$ cat config.mk
export PLATFORM = asap7
export DESIGN_NAME = key_event_arbiter
export DESIGN_NICKNAME = d
export VERILOG_FILES = /design/src/rtl/key_event_arbiter.sv
export SDC_FILE = /design/constraint.sdc
export NUM_CORES = 1
export LEC_CHECK = 0
export ABC_AREA = 1
export CORE_MARGIN = 0.5
export CORE_UTILIZATION = 36
export CORNER = BC
export DETAILED_ROUTE_END_ITERATION = 8
export DONT_BUFFER_PORTS = 1
export PLACE_DENSITY = 0.55
export RECOVER_POWER = 100
export SYNTH_ARGS = -nofsm -noshare
export SYNTH_HDL_FRONTEND = slang
export SYNTH_SLANG_ARGS = --single-unit
$ cat constraint.sdc
# times in ps, capacitances in fF
create_clock -name clk -period 300 [get_ports clk]
set_clock_uncertainty 15 [all_clocks]
set_input_delay 60 -clock clk [delete_from_list [all_inputs] [get_ports clk]]
set_output_delay 60 -clock clk [all_outputs]
set_load 5 [all_outputs]
$ cat src/rtl/key_event_arbiter.sv
// Round-robin arbiter that turns per-key press pulses into a FIFO-buffered stream of key codes.
// Optional saturating dropped-press counter is enabled by defining KEY_ARB_DROPCNT_EN.
module key_event_arbiter #(
    parameter int NKEYS      = 4,
    parameter int FIFO_DEPTH = 4
) (
    input  logic             clk,
    input  logic             reset_n,
    input  logic [NKEYS-1:0] pulse_in,
    output logic             evt_valid,
    output logic [1:0]       evt_code,
    input  logic             evt_ready,
    output logic [NKEYS-1:0] pending,
    output logic             fifo_full
`ifdef KEY_ARB_DROPCNT_EN
    ,
    output logic [7:0]       drop_count
`endif
);
    localparam int AW = $clog2(FIFO_DEPTH);
    localparam logic [1:0]    LAST_KEY  = 2'(NKEYS - 1);
    localparam logic [AW:0]   DEPTH_CNT = (AW+1)'(FIFO_DEPTH);
    localparam logic [AW:0]   CNT_ONE   = (AW+1)'(1);
    localparam logic [AW-1:0] PTR_ONE   = AW'(1);

    typedef enum logic {IDLE, GRANT} arb_state_t;

    arb_state_t       state_reg;
    logic [NKEYS-1:0] pending_reg, pending_next, grant_onehot;
    logic [1:0]       rr_ptr_reg, gnt_idx;
    logic [1:0]       mem [FIFO_DEPTH];
    logic [AW-1:0]    wr_ptr_reg, rd_ptr_reg;
    logic [AW:0]      count_reg, count_next;
    logic             full_reg, valid_reg;
    logic             push, pop;

    assign push = (state_reg == GRANT);
    assign pop  = valid_reg & evt_ready;

    // Search upward from the round-robin pointer, wrapping at NKEYS
    always_comb begin
        logic found;
        int   j;
        found   = 1'b0;
        j       = 0;
        gnt_idx = '0;
        for (int k = 0; k < NKEYS; k++) begin
            j = int'(rr_ptr_reg) + k;
            if (j >= NKEYS) j = j - NKEYS;
            if (!found && pending_reg[j]) begin
                found   = 1'b1;
                gnt_idx = 2'(j);
            end
        end
    end

    // A pulse on the key being granted re-arms its pending bit instead of counting as a drop
    for (genvar gi = 0; gi < NKEYS; gi++) begin : g_key
        assign grant_onehot[gi] = push && (gnt_idx == 2'(gi));
        assign pending_next[gi] = pulse_in[gi] | (pending_reg[gi] & ~grant_onehot[gi]);
    end

    always_comb begin
        count_next = count_reg;
        if (push && !pop)
            count_next = count_reg + CNT_ONE;
        else if (pop && !push)
            count_next = count_reg - CNT_ONE;
    end

    always_ff @(posedge clk or negedge reset_n) begin
        if (!reset_n) begin
            state_reg   <= IDLE;
            pending_reg <= '0;
            rr_ptr_reg  <= '0;
            wr_ptr_reg  <= '0;
            rd_ptr_reg  <= '0;
            count_reg   <= '0;
            full_reg    <= 1'b0;
            valid_reg   <= 1'b0;
        end else begin
            pending_reg <= pending_next;
            count_reg   <= count_next;
            full_reg    <= (count_next == DEPTH_CNT);
            valid_reg   <= (count_next != '0);
            state_reg   <= ((|pending_next) && (count_next != DEPTH_CNT)) ? GRANT : IDLE;
            if (push) begin
                wr_ptr_reg <= wr_ptr_reg + PTR_ONE;
                rr_ptr_reg <= (gnt_idx == LAST_KEY) ? 2'd0 : gnt_idx + 2'd1;
            end
            if (pop)
                rd_ptr_reg <= rd_ptr_reg + PTR_ONE;
        end
    end

    // Storage needs no reset: entries are only visible while valid
    always_ff @(posedge clk) begin
        if (push)
            mem[wr_ptr_reg] <= gnt_idx;
    end

    assign evt_valid = valid_reg;
    assign evt_code  = valid_reg ? mem[rd_ptr_reg] : 2'd0;
    assign pending   = pending_reg;
    assign fifo_full = full_reg;

`ifdef KEY_ARB_DROPCNT_EN
    logic [NKEYS-1:0] drop_vec;
    logic [7:0]       drop_cnt_reg;
    logic [8:0]       drop_sum;

    for (genvar gi = 0; gi < NKEYS; gi++) begin : g_drop
        assign drop_vec[gi] = pulse_in[gi] & pending_reg[gi] & ~grant_onehot[gi];
    end

    always_comb begin
        drop_sum = {1'b0, drop_cnt_reg};
        for (int i = 0; i < NKEYS; i++)
            drop_sum = drop_sum + 9'(drop_vec[i]);
    end

    always_ff @(posedge clk or negedge reset_n) begin
        if (!reset_n)
            drop_cnt_reg <= '0;
        else
            drop_cnt_reg <= (drop_sum > 9'd255) ? 8'hFF : drop_sum[7:0];
    end

    assign drop_count = drop_cnt_reg;
`endif
endmodule

==> results of run 1 <==
-- logic make-up after synthesis --
group	synth area share
DFF	0.359
and+or+nand+nor	0.296
AOI/OAI and AO/OA	0.201
xor gates and xnor gates	0.0493
other	0.00187
buffers and inverters	0.0923
-- what timing repair did --
action / in CTS / in global routing
hold endpoints to repair: 16 / 0
hold buffers: 1 / 0
setup buffers: 0 / 0
-- cell type report --
| cell class | instances | area [sq um] |
|---|---|---|
| multi-input cells | 121 | 12.8 |
| clock inverters | 1 | 0.0729 |
| tie cells | 16 | 0.700 |
| well taps | 58 | 1.69 |
| inverters | 30 | 1.41 |
| fillers | 348 | 37.1 |
| clock buffers | 3 | 0.219 |
| repair buffers | 3 | 0.233 |
| flip-flops and latches | 24 | 8.40 |
-- metal layers --
metal,vias up,global-route usage,share of wire
M2,771,0.154,0.47
M5,0,0.0103,0.014
M4,7,0.0156,0.056
M6,0,0,0
M7,-,0,0
M3,49,0.108,0.45
M1,578,-,-
-- worst paths after layout --
check / startpoint / to / slack [ps] / cells past startpoint
hold / removal: pulse_in[1] / pending[1]$_DFF_PN0_ / 5 / 2
setup reg to reg: rr_ptr_reg[0]$_DFFE_PN0P_ / push$_DFF_PN0_ / 23 / 13
max in group asynchronous: reset_n / rr_ptr_reg[1]$_DFFE_PN0P_ / 248 / 1
hold reg to reg: mem[3][0]$_DFFE_PP_ / mem[3][0]$_DFFE_PP_ / 33 / 2
min in group asynchronous: reset_n / count_reg[0]$_DFF_PN0_ / 8 / 1
setup / recovery: rr_ptr_reg[0]$_DFFE_PN0P_ / push$_DFF_PN0_ / 23 / 13
-- cell usage in the layout (no fill, tap or decap) --
| cell | count |
|---|---|
| XOR2x2 | 4 |
| INVx2 | 5 |
| BUFx3 | 1 |
| NAND2x2 | 7 |
| AND2x2 | 4 |
| INVx3 | 2 |
| DFFHQNx1 | 8 |
| XOR2x1 | 1 |
| AO21x1 | 15 |
| INVx1 | 24 |
| AND3x1 | 6 |
| OAI21x1 | 13 |
| NAND2x1 | 14 |
| XNOR2x2 | 1 |
| DFFASRHQNx1 | 16 |
| OA21x2 | 5 |
| NAND3x1 | 2 |
| NOR3x1 | 1 |
| BUFx2 | 5 |
| AO221x1 | 2 |
| AOI21x1 | 8 |
| NOR2x2 | 3 |
| TIEHIx1 | 16 |
| AO22x1 | 1 |
| NOR2x1 | 33 |
| XNOR2x1 | 1 |
-- metrics by stage --
| step | setup WS (ps) | hold slack [ps] |
|---|---|---|
| 2_1_floorplan | 48.6 | 28.1 |
| 3_3_place_gp | 27.0 | 28.4 |
| 3_5_place_dp | 26.6 | 28.4 |
| 4_1_cts | 22.8 | 5.20 |
| 5_1_grt | 9.75 | 3.76 |
| 6_report | 23.3 | 5.23 |
-- critical path, stage by stage, from the launching register on --
cell and delay [ps]:
DFFASRHQNx1 43, BUFx3 25, INVx2 18, NOR2x1 15, NOR2x1 14, NOR2x1 11, NOR2x1 13, NAND2x2 17
OAI21x1 17, NAND3x1 28, OAI21x1 15, NAND2x2 14, NOR2x2 8, AOI21x1 9
==> impl_metrics.py, run 1 <==
metrics = {
    "drt": {
        "wl_m2_um": 168,
        "wl_um": 356,
        "vias": 1405,
        "wl_m3_um": 160,
        "ant_nets": 0,
        "via_per_inst": 5.49,
        "drc_errors": 0,
        "wl_m4_um": 20,
        "wire_per_inst_um": 1.39,
        "drt_iter0_markers": 52,
        "first_pass_iters": 2,
    },
    "floorplanning": {
        "die_h_um": 9.06,
        "rows": 29,
        "die_area_sq_um": 82.0,
        "start_util": 0.373,
        "die_x_um": 9.06,
        "pin_count": 15,
        "design.core.area_sq_um": 62.6,
    },
    "hold_path": {
        "hold_class": "in -> reg",
    },
    "cts": {
        "clock_latency_ps": 37,
        "tritoncts": "done",
        "numCtsBuffers": 3,
        "htree_levels": 1,
        "clock_sinks": 24,
        "clock_path_buffers": 2,
        "cts_resized": 0,
        "clk_pin_slew_ps": 31,
        "root_buffer": "BUFx2",
    },
    "finish": {
        "final_net_count": 206,
        "post_route_cells_drive_above_1_share": 0.187,
        "fin_area_sq_um": 25.5,
        "syn2layout_area_growth_pct": 9.11,
        "fin_cells": 256,
        "largest_reg_flops": 8,
        "antenna_cells": 0,
        "finish.utilization": 0.408,
    },
    "timing": {
        "slew_violations": 0,
        "report.final.setup_viol": 0,
        "grt_setup_unrepaired": "no",
        "maxSlewHeadroom": 0.810,
        "hold_violations": 0,
        "fmax_ghz": 3.61,
        "tightest_slew_ps": 60.9,
        "post-route-period-util": 0.922,
        "min_period_ps": 277,
        "setup_tns_ps": 0,
    },
    "synth": {
        "synth_area_leader_cell": "DFFASRHQNx1",
        "synth_area_leaders": "DFFASRHQNx1, NOR2x1, DFFHQNx1",
        "syn-cell-area_sq_um": 23.4,
        "syn_area_per_cell_sq_um": 0.130,
        "synth-async-reset-ratio": 0.667,
        "yosys-top-cells-count": "NOR2x1, INVx1, DFFASRHQNx1",
        "yosys_warnings": 1,
        "yosysSeqAreaShare": 0.359,
        "synth.top_cell.area_share": 0.260,
        "yosysMostFrequentCell": "NOR2x1",
        "synth_cell_type_count": 27,
        "postSynthCellCount": 180,
        "synth_flop_cell": "DFFASRHQNx1",
        "ys_seq_elements": 24,
    },
    "global_routing": {
        "grt_max_degree": 17,
        "grt_first_pass_wirelength_um": 608,
        "overflow": 0,
        "grt_usage": 0.0590,
        "first_global_vias": 1354,
    },
    "place": {
        "placed_area_sq_um": 25.2,
        "numPortBuffers": 0,
        "dp_hpwl_um": 293,
        "place_inst": 251,
        "place_congestion": 0.543,
    },
    "critical_path": {
        "worst_ep_required_time_ps": 312,
        "worst_setup_path_end_kind": "register",
        "critPathKind": "reg -> reg",
        "startpoint_type": "register",
        "cp_max_fo": 11,
        "cp.arrival_ps": 288,
    },
    "job": {
        "max_cap_violations": 0,
    },
    "outcome": {
        "status": "finished, final reports clean",
    },
}
Power of run 1 is left out: the tool's default activity adds up to more than one toggle a clock period on the data nets, which glitch-free logic cannot reach.
==> run 2: changes to the inputs <==
--- a/config.mk
+++ b/config.mk
@@ -12,7 +12,6 @@
 export DETAILED_ROUTE_END_ITERATION = 8
 export DONT_BUFFER_PORTS = 1
 export PLACE_DENSITY = 0.55
-export RECOVER_POWER = 100
 export SYNTH_ARGS = -nofsm -noshare
 export SYNTH_HDL_FRONTEND = slang
 export SYNTH_SLANG_ARGS = --single-unit
==> impl_metrics.py, run 2 (synthesized netlist as in run 1, its figures left out) <==
metrics = {
    "finish": {
        "final_cell_mix": "NOR2x1, INVx1, DFFASRHQNx1, TIEHIx1, AO21x1",
        "ff_latch_area_sq_um": 8.40,
        "finish.utilization": 0.408,
        "final_net_count": 206,
        "syn2layout_area_growth_pct": 9.23,
        "post_route_cells_drive_above_1_share": 0.192,
        "final_common_cell": "NOR2x1",
        "multiInputGateArea_sq_um": 12.8,
        "antenna_cells": 0,
        "largest_reg_flops": 8,
        "fin_area_sq_um": 25.5,
        "fill_cells": 348,
    },
    "floorplanning": {
        "die_h_um": 9.06,
        "die_x_um": 9.06,
        "start_util": 0.373,
        "rows": 29,
        "die_area_sq_um": 82.0,
        "design.core.area_sq_um": 62.6,
        "pin_count": 15,
    },
    "critical_path": {
        "worst_setup_path_end_kind": "register",
        "path_cells": "BUFx3, INVx2, NOR2x1, NOR2x1, NOR2x1, NOR2x1, NAND2x2, OAI21x1, NAND3x1, OAI21x1, NAND2x2, NOR2x2, AOI21x1",
        "crit_path_top_delay_cell": "DFFASRHQNx1",
        "cp.arrival_ps": 288,
        "cp_max_fo": 11,
        "worst_ep_required_time_ps": 312,
        "crit_top_cell": "NOR2x1",
        "startpoint_type": "register",
        "max_stage_delay_ps": 43,
        "critPathKind": "reg -> reg",
    },
    "global_routing": {
        "grt_first_pass_wirelength_um": 608,
        "grt_usage": 0.0590,
        "grt_max_degree": 17,
        "overflow": 0,
        "first_global_vias": 1354,
    },
    "drt": {
        "via_per_inst": 5.49,
        "drt_iter0_markers": 52,
        "wl_um": 356,
        "drc_errors": 0,
        "vias": 1405,
        "wire_per_inst_um": 1.39,
        "ant_nets": 0,
        "first_pass_iters": 2,
    },
    "timing": {
        "grt_setup_unrepaired": "no",
        "maxSlewHeadroom": 0.810,
        "hold_violations": 0,
        "fmax_ghz": 3.61,
        "tightest_slew_ps": 60.9,
        "fin_hold_ws_ps": 5.23,
        "report.final.setup_viol": 0,
        "min_period_ps": 277,
        "post-route-period-util": 0.922,
        "slew_violations": 0,
        "setup_tns_ps": 0,
    },
    "outcome": {
        "status": "finished, final reports clean",
    },
    "cts": {
        "postCtsHoldBufs": 1,
        "clock_path_buffers": 2,
        "root_buffer": "BUFx2",
        "numCtsBuffers": 3,
        "cts_resized": 0,
        "tritoncts": "done",
        "htree_levels": 1,
        "clk_pin_slew_ps": 31,
        "clock_sinks": 24,
        "clock_latency_ps": 37,
        "cts_post_setup_buffers_inserted": 0,
    },
    "place": {
        "placed_area_sq_um": 25.2,
        "numPortBuffers": 0,
        "place_congestion": 0.543,
        "dp_hpwl_um": 293,
    },
    "job": {
        "max_cap_violations": 0,
    },
    "hold_path": {
        "hold_class": "in -> reg",
    },
}
-- run 2: changes by cell type in the layout (fill, tap and decap cells not counted) --
cell	delta
INVx1	-1
BUFx2	-1
BUFx3	+1
INVx2	+1
-- run 2: worst paths after layout --
check | from | end | slack [ps] | depth (start not counted)
worst max-delay path | rr_ptr_reg[0]$_DFFE_PN0P_ | push$_DFF_PN0_ | 23 | 13
worst min-delay path | pulse_in[1] | pending[1]$_DFF_PN0_ | 5 | 2
worst max register to register | rr_ptr_reg[0]$_DFFE_PN0P_ | push$_DFF_PN0_ | 23 | 13
worst min register to register | mem[3][0]$_DFFE_PP_ | mem[3][0]$_DFFE_PP_ | 33 | 2
max in group asynchronous | reset_n | rr_ptr_reg[1]$_DFFE_PN0P_ | 248 | 1
min in group asynchronous | reset_n | count_reg[0]$_DFF_PN0_ | 8 | 1
-- run 2: cell type report --
class / instances / area share
clock buffer: 3 / 0.00857
clock inverter: 1 / 0.00286
inverter: 30 / 0.0560
multi-input combinational: 121 / 0.500
sequential: 24 / 0.329
tap: 58 / 0.0662
tie: 16 / 0.0274
timing repair buffer: 3 / 0.00971
-- run 2: routing by layer --
metal  routed length (um)  track usage  vias up
M6                      0            0        0
M4                     20       0.0156        7
M3                    160        0.108       49
M1                      -            -      578
M5                      5       0.0103        0
M2                    168        0.154      771
M7                      0            0        -
-- run 2: metrics by stage --
step	std cells	setup WS, ps
2_1_floorplan	195	48.6
3_3_place_gp	251	27.0
3_5_place_dp	251	26.6
4_1_cts	256	22.8
5_1_grt	256	9.81
6_report	256	23.3
-- run 2: critical path: cells and delay by family, from the launching register on --
kind,cells,cell delay [ps]
and+or+nand+nor,8,120
buffers and inverters,2,43
DFF,1,43
AOI/OAI and AO/OA,3,40
Power of run 2 is left out for the same reason.
